$ cat config.mk
export PLATFORM = asap7
export DESIGN_NAME = clint_ctrl_flat
export DESIGN_NICKNAME = d
export VERILOG_FILES = /design/src/rtl/clint_ctrl_if.sv /design/src/rtl/clint_ctrl.sv /design/src/flat_wrapper.sv
export SDC_FILE = /design/constraint.sdc
export NUM_CORES = 1
export LEC_CHECK = 0
export ABC_CLOCK_PERIOD_IN_PS = 370
export BUFFER_PORTS_ARGS = -buffer_cell BUFx2_ASAP7_75t_R
export CORE_AREA = 1 1 16 16.2
export CORNER = TC
export CTS_BUF_LIST = BUFx4_ASAP7_75t_R
export CTS_CLUSTER_DIAMETER = 15
export DETAILED_ROUTE_END_ITERATION = 6
export DIE_AREA = 0 0 17 17.2
export PLACE_DENSITY = 0.79
export SLEW_MARGIN = 20
export SYNTH_ARGS = -nofsm -noshare
export SYNTH_HDL_FRONTEND = slang
export SYNTH_SLANG_ARGS = --single-unit
$ cat constraint.sdc
# times in ps, capacitances in fF
create_clock -name clk -period 370 [get_ports clk]
set_input_delay 74 -clock clk [delete_from_list [all_inputs] [get_ports clk]]
set_output_delay 74 -clock clk [all_outputs]
set_load 5 [all_outputs]
$ cat src/rtl/clint_ctrl_if.sv
// Trap-sequencer bus: ID/EX pipeline taps, CSR read/write channel and redirect to ctrl.
// The slave modport is the clint_ctrl side; master is the pipeline/CSR-file side.
interface clint_ctrl_if;
    localparam int unsigned XLEN    = 64;
    localparam int unsigned ILEN    = 32;
    localparam int unsigned CSR_AW  = 12;

    logic [ILEN-1:0]   inst_i;
    logic [XLEN-1:0]   inst_addr_i;
    logic              jump_flag_i;
    logic [XLEN-1:0]   jump_addr_i;
    logic              timer_irq_i;
    logic [XLEN-1:0]   csr_mtvec_i;
    logic [XLEN-1:0]   csr_mepc_i;
    logic [XLEN-1:0]   csr_mstatus_i;
    logic              stall_flag_o;
    logic              csr_we_o;
    logic [CSR_AW-1:0] csr_waddr_o;
    logic [XLEN-1:0]   csr_wdata_o;
    logic              int_assert_o;
    logic [XLEN-1:0]   int_addr_o;

    modport slave (
        input  inst_i, inst_addr_i, jump_flag_i, jump_addr_i, timer_irq_i,
        input  csr_mtvec_i, csr_mepc_i, csr_mstatus_i,
        output stall_flag_o, csr_we_o, csr_waddr_o, csr_wdata_o,
        output int_assert_o, int_addr_o
    );

    modport master (
        output inst_i, inst_addr_i, jump_flag_i, jump_addr_i, timer_irq_i,
        output csr_mtvec_i, csr_mepc_i, csr_mstatus_i,
        input  stall_flag_o, csr_we_o, csr_waddr_o, csr_wdata_o,
        input  int_assert_o, int_addr_o
    );
endinterface

$ cat src/rtl/clint_ctrl.sv
// Trap sequencer: arbitrates ECALL/EBREAK, machine timer and MRET, then runs the
// fixed mepc/mcause/mstatus update sequence and issues a one-cycle redirect.
module clint_ctrl (
    input  logic          clk,
    input  logic          rst,
    clint_ctrl_if.slave   bus
);
    localparam int unsigned XLEN   = 64;
    localparam int unsigned ILEN   = 32;
    localparam int unsigned CSR_AW = 12;

    localparam logic [ILEN-1:0]   INST_ECALL  = 32'h0000_0073;
    localparam logic [ILEN-1:0]   INST_EBREAK = 32'h0010_0073;
    localparam logic [ILEN-1:0]   INST_MRET   = 32'h3020_0073;

    localparam logic [CSR_AW-1:0] CSR_MSTATUS = 12'h300;
    localparam logic [CSR_AW-1:0] CSR_MEPC    = 12'h341;
    localparam logic [CSR_AW-1:0] CSR_MCAUSE  = 12'h342;

    localparam logic [XLEN-1:0]   CAUSE_ECALL  = 64'd11;
    localparam logic [XLEN-1:0]   CAUSE_EBREAK = 64'd3;
    localparam logic [XLEN-1:0]   CAUSE_TIMER  = 64'h8000_0000_0000_0007;

    localparam int unsigned MIE_BIT  = 3;
    localparam int unsigned MPIE_BIT = 7;

    typedef enum logic [2:0] {
        S_IDLE,
        S_W_MEPC,
        S_W_MCAUSE,
        S_W_MSTATUS,
        S_ASSERT_TRAP,
        S_W_MSTATUS_MRET,
        S_ASSERT_MRET
    } state_e;

    state_e              state_q, state_d;
    logic [XLEN-1:0]     cause_q, cause_d;
    logic                csr_we_q, csr_we_d;
    logic [CSR_AW-1:0]   csr_waddr_q, csr_waddr_d;
    logic [XLEN-1:0]     csr_wdata_q, csr_wdata_d;
    logic                int_assert_q, int_assert_d;
    logic [XLEN-1:0]     int_addr_q, int_addr_d;

    logic                is_idle;
    logic                is_ecall;
    logic                is_ebreak;
    logic                is_mret;
    logic                timer_pend;
    logic                sync_exc;
    logic [XLEN-1:0]     epc;
    logic [XLEN-1:0]     mstatus_trap;
    logic [XLEN-1:0]     mstatus_mret;

    // Event decode; only meaningful while IDLE.
    always_comb begin
        is_idle    = (state_q == S_IDLE);
        is_ecall   = (bus.inst_i == INST_ECALL);
        is_ebreak  = (bus.inst_i == INST_EBREAK);
        is_mret    = (bus.inst_i == INST_MRET);
        timer_pend = bus.timer_irq_i & bus.csr_mstatus_i[MIE_BIT];
        sync_exc   = is_ecall | is_ebreak;

        // A timer trap resumes at the taken branch target so the jump is not lost.
        if (sync_exc || !bus.jump_flag_i) begin
            epc = bus.inst_addr_i;
        end else begin
            epc = bus.jump_addr_i;
        end

        mstatus_trap           = bus.csr_mstatus_i;
        mstatus_trap[MPIE_BIT] = bus.csr_mstatus_i[MIE_BIT];
        mstatus_trap[MIE_BIT]  = 1'b0;

        mstatus_mret           = bus.csr_mstatus_i;
        mstatus_mret[MIE_BIT]  = bus.csr_mstatus_i[MPIE_BIT];
        mstatus_mret[MPIE_BIT] = 1'b1;
    end

    // Next state and next registered outputs (outputs belong to the state being entered).
    always_comb begin
        state_d      = state_q;
        cause_d      = cause_q;
        csr_we_d     = 1'b0;
        csr_waddr_d  = '0;
        csr_wdata_d  = '0;
        int_assert_d = 1'b0;
        int_addr_d   = '0;

        unique case (state_q)
            S_IDLE: begin
                if (sync_exc || timer_pend) begin
                    if (is_ecall) begin
                        cause_d = CAUSE_ECALL;
                    end else if (is_ebreak) begin
                        cause_d = CAUSE_EBREAK;
                    end else begin
                        cause_d = CAUSE_TIMER;
                    end
                    state_d     = S_W_MEPC;
                    csr_we_d    = 1'b1;
                    csr_waddr_d = CSR_MEPC;
                    csr_wdata_d = epc;
                end else if (is_mret) begin
                    state_d     = S_W_MSTATUS_MRET;
                    csr_we_d    = 1'b1;
                    csr_waddr_d = CSR_MSTATUS;
                    csr_wdata_d = mstatus_mret;
                end
            end
            S_W_MEPC: begin
                state_d     = S_W_MCAUSE;
                csr_we_d    = 1'b1;
                csr_waddr_d = CSR_MCAUSE;
                csr_wdata_d = cause_q;
            end
            S_W_MCAUSE: begin
                state_d     = S_W_MSTATUS;
                csr_we_d    = 1'b1;
                csr_waddr_d = CSR_MSTATUS;
                csr_wdata_d = mstatus_trap;
            end
            S_W_MSTATUS: begin
                state_d      = S_ASSERT_TRAP;
                int_assert_d = 1'b1;
                int_addr_d   = bus.csr_mtvec_i & ~64'h3;
            end
            S_ASSERT_TRAP: begin
                state_d = S_IDLE;
            end
            S_W_MSTATUS_MRET: begin
                state_d      = S_ASSERT_MRET;
                int_assert_d = 1'b1;
                int_addr_d   = bus.csr_mepc_i;
            end
            S_ASSERT_MRET: begin
                state_d = S_IDLE;
            end
            default: begin
                state_d = S_IDLE;
            end
        endcase
    end

    always_ff @(posedge clk) begin
        if (rst) begin
            state_q      <= S_IDLE;
            cause_q      <= '0;
            csr_we_q     <= 1'b0;
            csr_waddr_q  <= '0;
            csr_wdata_q  <= '0;
            int_assert_q <= 1'b0;
            int_addr_q   <= '0;
        end else begin
            state_q      <= state_d;
            cause_q      <= cause_d;
            csr_we_q     <= csr_we_d;
            csr_waddr_q  <= csr_waddr_d;
            csr_wdata_q  <= csr_wdata_d;
            int_assert_q <= int_assert_d;
            int_addr_q   <= int_addr_d;
        end
    end

    // Stall covers the detection cycle combinationally so ID does not advance past the event.
    assign bus.stall_flag_o = !is_idle || sync_exc || timer_pend || is_mret;
    assign bus.csr_we_o     = csr_we_q;
    assign bus.csr_waddr_o  = csr_waddr_q;
    assign bus.csr_wdata_o  = csr_wdata_q;
    assign bus.int_assert_o = int_assert_q;
    assign bus.int_addr_o   = int_addr_q;
endmodule

$ cat src/flat_wrapper.sv
// flat-port wrapper written by rule: the top's interface ports become plain ports
module clint_ctrl_flat 
  (clk, rst, bus_inst_i, bus_inst_addr_i, bus_jump_flag_i, bus_jump_addr_i, bus_timer_irq_i, bus_csr_mtvec_i, bus_csr_mepc_i, bus_csr_mstatus_i, bus_stall_flag_o, bus_csr_we_o, bus_csr_waddr_o, bus_csr_wdata_o, bus_int_assert_o, bus_int_addr_o);
  clint_ctrl_if bus_i ();
  input  logic clk;
  input  logic rst;
  input wire logic [$bits(bus_i.inst_i)-1:0] bus_inst_i;
  input wire logic [$bits(bus_i.inst_addr_i)-1:0] bus_inst_addr_i;
  input wire logic [$bits(bus_i.jump_flag_i)-1:0] bus_jump_flag_i;
  input wire logic [$bits(bus_i.jump_addr_i)-1:0] bus_jump_addr_i;
  input wire logic [$bits(bus_i.timer_irq_i)-1:0] bus_timer_irq_i;
  input wire logic [$bits(bus_i.csr_mtvec_i)-1:0] bus_csr_mtvec_i;
  input wire logic [$bits(bus_i.csr_mepc_i)-1:0] bus_csr_mepc_i;
  input wire logic [$bits(bus_i.csr_mstatus_i)-1:0] bus_csr_mstatus_i;
  output wire logic [$bits(bus_i.stall_flag_o)-1:0] bus_stall_flag_o;
  output wire logic [$bits(bus_i.csr_we_o)-1:0] bus_csr_we_o;
  output wire logic [$bits(bus_i.csr_waddr_o)-1:0] bus_csr_waddr_o;
  output wire logic [$bits(bus_i.csr_wdata_o)-1:0] bus_csr_wdata_o;
  output wire logic [$bits(bus_i.int_assert_o)-1:0] bus_int_assert_o;
  output wire logic [$bits(bus_i.int_addr_o)-1:0] bus_int_addr_o;
  assign bus_i.inst_i = bus_inst_i;
  assign bus_i.inst_addr_i = bus_inst_addr_i;
  assign bus_i.jump_flag_i = bus_jump_flag_i;
  assign bus_i.jump_addr_i = bus_jump_addr_i;
  assign bus_i.timer_irq_i = bus_timer_irq_i;
  assign bus_i.csr_mtvec_i = bus_csr_mtvec_i;
  assign bus_i.csr_mepc_i = bus_csr_mepc_i;
  assign bus_i.csr_mstatus_i = bus_csr_mstatus_i;
  assign bus_stall_flag_o = bus_i.stall_flag_o;
  assign bus_csr_we_o = bus_i.csr_we_o;
  assign bus_csr_waddr_o = bus_i.csr_waddr_o;
  assign bus_csr_wdata_o = bus_i.csr_wdata_o;
  assign bus_int_assert_o = bus_i.int_assert_o;
  assign bus_int_addr_o = bus_i.int_addr_o;
  clint_ctrl u_core (.clk(clk), .rst(rst), .bus(bus_i));
endmodule
==> results of run 1 <==
==> sequential cells by signal, indices dropped and copies added, names as in the netlist <==
register	flops
u_core.bus.int_addr_o	64
u_core.state_q	3
u_core.bus.csr_wdata_o	64
u_core.bus.csr_waddr_o	4
u_core.bus.int_assert_o	1
u_core.cause_q	3
==> worst max-delay path, stage by stage, from the launching register on <==
cell and delay (ps):
DFFHQNx1 80, AND3x2 55, NAND2x1 15, OR2x2 26, BUFx2 27
==> final cells by class <==
| class | instances | area (um^2) | area share, % |
|---|---|---|---|
| clock buffers | 18 | 1.84 | 1.38 |
| clock inverters | 14 | 2.01 | 1.51 |
| well taps | 112 | 3.27 | 2.45 |
| multi-input cells | 392 | 40.9 | 30.7 |
| tie cells | 7 | 0.306 | 0.230 |
| repair buffers | 509 | 37.9 | 28.5 |
| inverters | 144 | 6.33 | 4.76 |
| flip-flops and latches | 139 | 40.5 | 30.5 |
==> through the flow <==
step                setup TNS (ps)  instances  power [mW]  setup WS [ps]  instance area (um^2)
floorplan                        0        764       0.731           44.8                  94.3
global placement             -5.35       1303       0.831         -0.829                   129
detailed placement           -29.1       1303       0.833          -2.88                   129
CTS                              0       1335        1.12           6.36                   133
global route                     0       1335        1.15           4.68                   133
finish                           0       1335        1.12           15.3                   133
==> logic make-up (layout without fill, tap and decap cells) <==
logic type	after synthesis	count (layout)	synth area share, %
AO/OA/AOI/OAI	273	273	31.7
other	1	7	0.0465
buffers and inverters	226	685	13.4
flip-flops	139	139	43.1
AND/OR/NAND/NOR	119	119	11.7
==> power groups by stage <==
stage	clock network [mW]	logic [mW]	registers, mW
4_1_cts	0.306	0.314	0.500
3_3_place_gp	0	0.311	0.519
3_5_place_dp	0	0.313	0.520
6_report	0.303	0.315	0.500
2_1_floorplan	0	0.213	0.518
5_1_grt	0.321	0.327	0.501
==> worst paths after layout <==
kind	startpoint	end
max	u_core.state_q[2]	bus_stall_flag_o
min	bus_csr_mepc_i[1]	u_core.bus.int_addr_o[1]
max reg2reg	u_core.state_q[2]	u_core.bus.csr_wdata_o[40]
min reg2reg	u_core.cause_q[1]	u_core.cause_q[1]
==> Yosys cell counts, drive strengths merged <==
| master | number | share of area [%] |
|---|---|---|
| OR2 | 7 | 0.65 |
| BUF | 82 | 6.7 |
| AND2 | 69 | 6.4 |
| OR3 | 4 | 0.37 |
| DFFHQN | 139 | 43 |
| AO32 | 122 | 15 |
| OA21 | 10 | 1.1 |
| NOR3 | 2 | 0.48 |
| AND4 | 6 | 0.65 |
| OA211 | 62 | 7.7 |
| AO21 | 70 | 6.5 |
| OAI21 | 1 | 0.12 |
| AO22 | 3 | 0.42 |
| INV | 144 | 6.7 |
| AO221 | 4 | 0.62 |
| NAND3 | 1 | 0.17 |
| TIELO | 1 | 0.047 |
| NAND2 | 3 | 0.28 |
| NOR2 | 8 | 0.74 |
| OR4 | 6 | 0.65 |
| AND5 | 3 | 0.37 |
| AND3 | 10 | 0.93 |
| AOI21 | 1 | 0.12 |
==> routing by layer <==
metal | wire [um] | up-vias | global-route usage, %
M3 | 1300 | 959 | 21.8
M2 | 906 | 4481 | 23.6
M5 | 225 | 0 | 5.48
M6 | 0 | 0 | 0
M7 | 0 | - | 0
M1 | - | 3594 | -
M4 | 702 | 232 | 11.5
==> results.json, run 1 <==
{
  "status": "completed",
  "fin_nets": 1566,
  "fmax_ghz": 2.82,
  "min_period_ps": 355,
  "clkPwrFrac_pct": 27.1,
  "htreeDepth": 4,
  "path_max_fanout": 10,
  "worst_slew_pin_slew_ps": 180,
  "drive_gt1_share_pct": 56.7,
  "rows": 56,
  "ios": 499,
  "drt-wirelength-per-cell_um": 2.35,
  "hold_depth": 2,
  "layout_commonest_cell": "BUFx2",
  "startpoint_type": "flip-flop",
  "initial_core_util_pct": 41.6,
  "switching_share_pct": 33.7,
  "maxCapViolations": 0,
  "diodes": 0,
  "yosys_warnings": 1,
  "cts_tree": "built",
  "hold-worst-slack_ps": 11.3,
  "holdCritPathClass": "in2reg",
  "grt_pass1_vias": 8788,
  "pwr-share-comb_pct": 28.2,
  "cts_hold_buffers": 0,
  "drt_pass1_iterations": 4,
  "grt_start_max_net_pins": 68,
  "reg2regPathDepth": 5,
  "synth_area_um2": 94.0,
  "track_usage_pct": 12.5,
  "rsz0062_at_grt": "false",
  "cts_buffers": 17,
  "path_clk_slew_ps": 29,
  "synthCells": 758,
  "powerDensity_nw_per_um2": 8400,
  "clkLatencyLatePin_ps": 75,
  "cp.required_ps": 296,
  "switching_power_mw": 0.377,
  "grt_pass1_wl_um": 4620,
  "final_core_util_pct": 58.8,
  "cts_resized": 0,
  "coreArea_um2": 226,
  "post-route-period-util_pct": 95.9,
  "wirelength_um": 3140,
  "drt_iter0_markers": 258,
  "cts_setup_buffers": 0,
  "p_leak_nw": 125,
  "intPower_mw": 0.741,
  "die_h_um": 17.2,
  "cp.arrival_ps": 281,
  "die-area_um2": 292,
  "layout-area-overhead-vs-synth_pct": 41.6,
  "vdd_drop_max_mv": 3.98,
  "regToRegSetupSlack_ps": 53,
  "layout_common_cells": "BUFx2 (489), INVx1 (142), DFFHQNx1 (139)",
  "syn_avg_cell_area_um2": 0.124,
  "dp_hpwl_um": 2460,
  "yosysSeqAreaShare_pct": 43.1,
  "skew_ps": 5.53,
  "cts-root-buf": "BUFx4",
  "clock-sinks": 139,
  "critPathKind": "reg2out",
  "clockBufferDepth": 2,
  "synth.distinct_cells": 26,
  "port_buffers": 489,
  "power_frac_seq_pct": 44.7,
  "maxSlewViolCount": 0,
  "ant_nets": 0,
  "vias": 9266,
  "die_w_um": 17,
  "routabilityCongestion": 0.601,
  "fillers": 1199,
  "final-setup-viol-count": 0,
  "routed_via_density": 6.94,
  "endpoint_kind": "output pin",
  "drc": 0,
  "grt_overflow_total": 0,
  "synth_seq_cells": 139,
  "slew_headroom_pct": 43.9,
  "timing_hold_violations_final": 0
}
Note: power is estimated with default switching activity, not from simulation.
==> run 2: changes to the inputs <==
- CTS_BUF_LIST: BUFx4_ASAP7_75t_R -> BUFx8_ASAP7_75t_R
==> run 2 against run 1 <==
Compared with the run above: first-iteration DRC count down 8.9%; critical path type unchanged; final area up 0.96%; worst setup slack better by 5.4 ps; critical path depth unchanged; combinational power about the same; sequential power about the same; fmax up 1.5%; power up 7.8%; sequential share of layout area down 0.29 points; global-route usage about the same.
==> results.json, run 2 (same netlist as run 1, synthesis figures left out) <==
{
  "status": "completed",
  "ant_nets": 0,
  "cts_resized": 0,
  "ios": 499,
  "critPathLaunch": "u_core.state_q[2]",
  "startpoint_type": "flip-flop",
  "die-area_um2": 292,
  "routed_via_density": 6.94,
  "grt_start_max_net_pins": 68,
  "critPathKind": "reg2out",
  "switching_share_pct": 31.9,
  "path_clk_slew_ps": 19,
  "switching_power_mw": 0.384,
  "holdCritPathClass": "in2reg",
  "cp.required_ps": 296,
  "drt_iter0_markers": 235,
  "drt-wirelength-per-cell_um": 2.35,
  "slew_headroom_pct": 44.1,
  "path_max_fanout": 10,
  "track_usage_pct": 12.5,
  "routabilityCongestion": 0.601,
  "cts_hold_buffers": 0,
  "die_h_um": 17.2,
  "power_frac_seq_pct": 41.7,
  "rsz0062_at_grt": "false",
  "hp-start": "bus_csr_mepc_i[1]",
  "fillers": 1201,
  "fin_nets": 1566,
  "vias": 9265,
  "cts_buffers": 17,
  "clockBufferDepth": 2,
  "cts-root-buf": "BUFx8",
  "final-setup-viol-count": 0,
  "die_w_um": 17,
  "r2r-start": "u_core.state_q[2]",
  "cp.arrival_ps": 275,
  "clock-sinks": 139,
  "cts_tree": "built",
  "p_total_mw": 1.20,
  "initial_core_util_pct": 41.6,
  "min_period_ps": 349,
  "diodes": 0,
  "powerDensity_nw_per_um2": 8970,
  "register_area_um2": 40.5,
  "worst_slew_pin_slew_ps": 179,
  "layout_common_cells": "BUFx2 (489), INVx1 (143), DFFHQNx1 (139)",
  "layout-area-overhead-vs-synth_pct": 42.9,
  "maxCapViolations": 0,
  "maxSlewViolCount": 0,
  "post-route-period-util_pct": 94.4,
  "grt_overflow_total": 0,
  "intPower_mw": 0.821,
  "vdd_drop_max_mv": 4.36,
  "wirelength_um": 3140,
  "pwr-share-comb_pct": 26.1,
  "fmax_ghz": 2.86,
  "cts_setup_buffers": 0,
  "p_leak_nw": 127,
  "rows": 56,
  "dp_hpwl_um": 2460,
  "coreArea_um2": 226,
  "port_buffers": 489,
  "timing_hold_violations_final": 0,
  "layout_commonest_cell": "BUFx2",
  "grt_pass1_wl_um": 4620,
  "endpoint_kind": "output pin",
  "htreeDepth": 4,
  "drc": 0,
  "grt_pass1_vias": 8793,
  "drt_pass1_iterations": 4,
  "hold-worst-slack_ps": 26.0,
  "clkLatencyLatePin_ps": 63,
  "multi_input_area_um2": 40.8,
  "drive_gt1_share_pct": 56.5,
  "skew_ps": 4.29,
  "clkPwrFrac_pct": 32.2
}
-- run 2: cell count changes in the layout (fill, tap and decap cells not counted) --
cell    delta
INVx2      -1
BUFx4     -18
INVx1      +1
AND3x2     -1
BUFx8     +18
AND3x1     +1
-- run 2: final timing paths --
path                            slack (ps)                          to  cells past startpoint
worst max register to register          46  u_core.bus.csr_wdata_o[40]                      5
worst min-delay path                    26    u_core.bus.int_addr_o[1]                      2
worst max-delay path                    21            bus_stall_flag_o                      4
worst min register to register          71           u_core.cause_q[1]                      2
-- run 2: routing by layer --
metal | global-route usage (%) | routed length [um]
M2 | 23.5 | 907
M3 | 21.8 | 1300
M4 | 11.3 | 703
M5 | 5.98 | 234
M6 | 0 | 0
M7 | 0 | 0
-- run 2: area by class of cell --
class,count,share of cell area (%)
clock buffers,18,2.34
tie cells,7,0.228
multi-input cells,392,30.4
repair buffers,509,28.2
flip-flops and latches,139,30.2
clock inverters,14,1.49
well taps,112,2.43
inverters,144,4.71
-- run 2: power groups by stage --
stage               clock network [mW]  registers (mW)  logic (mW)
floorplan                            0           0.518       0.213
detailed placement                   0           0.520       0.313
finish                           0.387           0.503       0.315
CTS                              0.390           0.503       0.314
global placement                     0           0.519       0.311
global route                     0.405           0.503       0.326
-- run 2: metrics by stage --
| stage | setup TNS, ps | setup slack, ps | util [%] | instances | area (um^2) |
|---|---|---|---|---|---|
| 2_1_floorplan | 0 | 44.8 | - | 764 | 94.3 |
| 3_3_place_gp | -5.35 | -0.829 | 57.1 | 1303 | 129 |
| 3_5_place_dp | -29.1 | -2.88 | 57.1 | 1303 | 129 |
| 4_1_cts | 0 | 21.2 | 59.4 | 1335 | 134 |
| 5_1_grt | 0 | 12.2 | 59.4 | 1335 | 134 |
| 6_report | 0 | 20.7 | 59.4 | 1335 | 134 |
-- run 2: worst max-delay path: stages (launching register included) --
cell	delay, ps
DFFHQNx1	77
AND3x1	62
NAND2x1	18
OR2x2	26
BUFx2	27
==> run 3: changes to the inputs <==
- ABC_AREA: unset -> 1
- CORE_AREA: 1 1 16 16.2 -> unset
- CORE_MARGIN: unset -> 1
- CORE_UTILIZATION: unset -> 48
- DIE_AREA: 0 0 17 17.2 -> unset
- PLACE_DENSITY: 0.79 -> 0.84
==> run 3 against run 2 <==
Compared with the run above: final area up 18%; register-to-register slack worse by 4 ps; clock power up 5.2%; via count up 12%; count of clock-buffer cells in the layout down 1.
==> results.json, run 3 <==
{
  "clockBufferDepth": 2,
  "grt_pass1_wl_um": 5210,
  "skew_ps": 4.12,
  "synth.area.top_cells": "DFFHQNx1 (35%), AND2x2 (9.7%), AOI21x1 (9.3%)",
  "dp_hpwl_um": 2840,
  "status": "completed",
  "synth_area_um2": 115,
  "vdd_drop_max_mv": 3.73,
  "fin_cells": 1563,
  "diodes": 0,
  "yosys.area.top_type_share_pct": 35.1,
  "die_h_um": 17.5,
  "die_w_um": 17.5,
  "vias": 10400,
  "pre_cts_ws_ps": 18.2,
  "cts_setup_buffers": 0,
  "synth_top_area_cell": "DFFHQNx1",
  "maxSlewViolCount": 0,
  "path_clk_slew_ps": 19,
  "port_buffers": 489,
  "layout-area-overhead-vs-synth_pct": 37.1,
  "startpoint_type": "primary input",
  "cts_tree": "built",
  "synth.top_cells.by_count": "INVx1 (178), DFFHQNx1 (139), AND2x2 (128)",
  "grt_start_max_net_pins": 65,
  "slew_headroom_pct": 12.0,
  "initial_core_util_pct": 48.5,
  "wirelength_um": 3510,
  "worst_slew_pin_slew_ps": 282,
  "yosys_warnings": 1,
  "p_leak_nw": 147,
  "drt_iter0_markers": 199,
  "cts-root-buf": "BUFx8",
  "min_period_ps": 341,
  "cp.required_ps": 296,
  "routed_via_density": 6.63,
  "clock-sinks": 139,
  "async_flop_share_pct": 0,
  "synth_seq_cells": 139,
  "dpl-instance-area_um2": 152,
  "rows": 57,
  "fmax_ghz": 2.93,
  "p_total_mw": 1.58,
  "cts_resized": 0,
  "path_max_fanout": 2,
  "final-setup-viol-count": 0,
  "crit_chain": "BUFx2, NOR2x2, NAND2x2, NOR2x1, NAND3x1, OAI21x1, INVx1, AND3x1, INVx1, BUFx2",
  "synth_flop_cell": "DFFHQNx1",
  "critPathKind": "in2out",
  "drive_gt1_share_pct": 48.4,
  "maxCapViolations": 0,
  "holdCritPathClass": "in2reg",
  "synth.distinct_cells": 30,
  "dpl.cell_count": 1531,
  "fin_ws_ps": 28.6,
  "clkLatencyLatePin_ps": 63,
  "fin_nets": 1792,
  "grt_pass1_vias": 10100,
  "drt_pass1_iterations": 4,
  "yosysSeqAreaShare_pct": 35.1,
  "layout_commonest_cell": "BUFx2",
  "layout_common_cells": "BUFx2 (489), INVx1 (178), DFFHQNx1 (138)",
  "drt-wirelength-per-cell_um": 2.24,
  "cts_hold_buffers": 0,
  "die-area_um2": 306,
  "ant_nets": 0,
  "routabilityCongestion": 0.596,
  "track_usage_pct": 13.5,
  "final_cell_area_um2": 158,
  "synthCells": 975,
  "hold-worst-slack_ps": 25.3,
  "post-route-period-util_pct": 92.3,
  "slowest_stage": "AND3x1",
  "rsz0062_at_grt": "false",
  "ios": 499,
  "endpoint_kind": "output pin",
  "grt_overflow_total": 0,
  "syn_avg_cell_area_um2": 0.118,
  "final_core_util_pct": 66.5,
  "synth.most_common_cell": "INVx1",
  "fin_setup_tns_ps": 0,
  "powerDensity_nw_per_um2": 10000,
  "cp.arrival_ps": 267,
  "drc": 0,
  "coreArea_um2": 238,
  "htreeDepth": 4,
  "timing_hold_violations_final": 0,
  "slowest_delay_ps": 29,
  "cts_buffers": 17
}
==> run 3: area by class of cell <==
cell class | instances | area, um^2
clock buffers | 17 | 2.97
fillers | 1240 | 79.5
flip-flops and latches | 139 | 40.5
well taps | 114 | 3.32
clock inverters | 15 | 3.59
tie cells | 7 | 0.306
repair buffers | 519 | 39.0
inverters | 181 | 7.99
multi-input cells | 571 | 60.4
==> run 3: cell families (layout without fill, tap and decap cells) <==
group                  Yosys count  in the layout  synth area share [%]
AO/OA/AOI/OAI                  273            273                  27.4
other                            1              7                0.0379
flip-flops                     139            139                  35.1
buffers and inverters          264            732                  12.5
AND/OR/NAND/NOR                298            298                  24.9
==> run 3: routing by layer <==
layer | wire length, um | vias to the layer above | track usage (%)
M7 | 0 | - | 0
M4 | 589 | 287 | 7.93
M6 | 0 | 0 | 0
M5 | 335 | 0 | 7.30
M2 | 1020 | 5077 | 25.5
M3 | 1560 | 929 | 26.0
M1 | - | 4068 | -
==> run 3: report_power, final <==
| group | internal (mW) | switching [mW] | total, mW |
|---|---|---|---|
| clock network | 0.186 | 0.221 | 0.407 |
| registers | 0.524 | 0.0151 | 0.539 |
| logic | 0.241 | 0.396 | 0.637 |
==> run 3: worst paths after layout <==
check / start / end / slack, ps / cells past startpoint
max reg2reg: u_core.state_q[2] / u_core.bus.int_addr_o[33] / 42 / 6
max: bus_inst_i[3] / bus_stall_flag_o / 29 / 10
min reg2reg: u_core.cause_q[1] / u_core.cause_q[1] / 70 / 2
min: bus_csr_mepc_i[1] / u_core.bus.int_addr_o[1] / 25 / 2
==> run 3: worst max-delay path: cells and delay by family <==
kind	cells	cell delay, ps
buffers and inverters	4	73
AOI/OAI and AO/OA	1	16
and+or+nand+nor	5	101
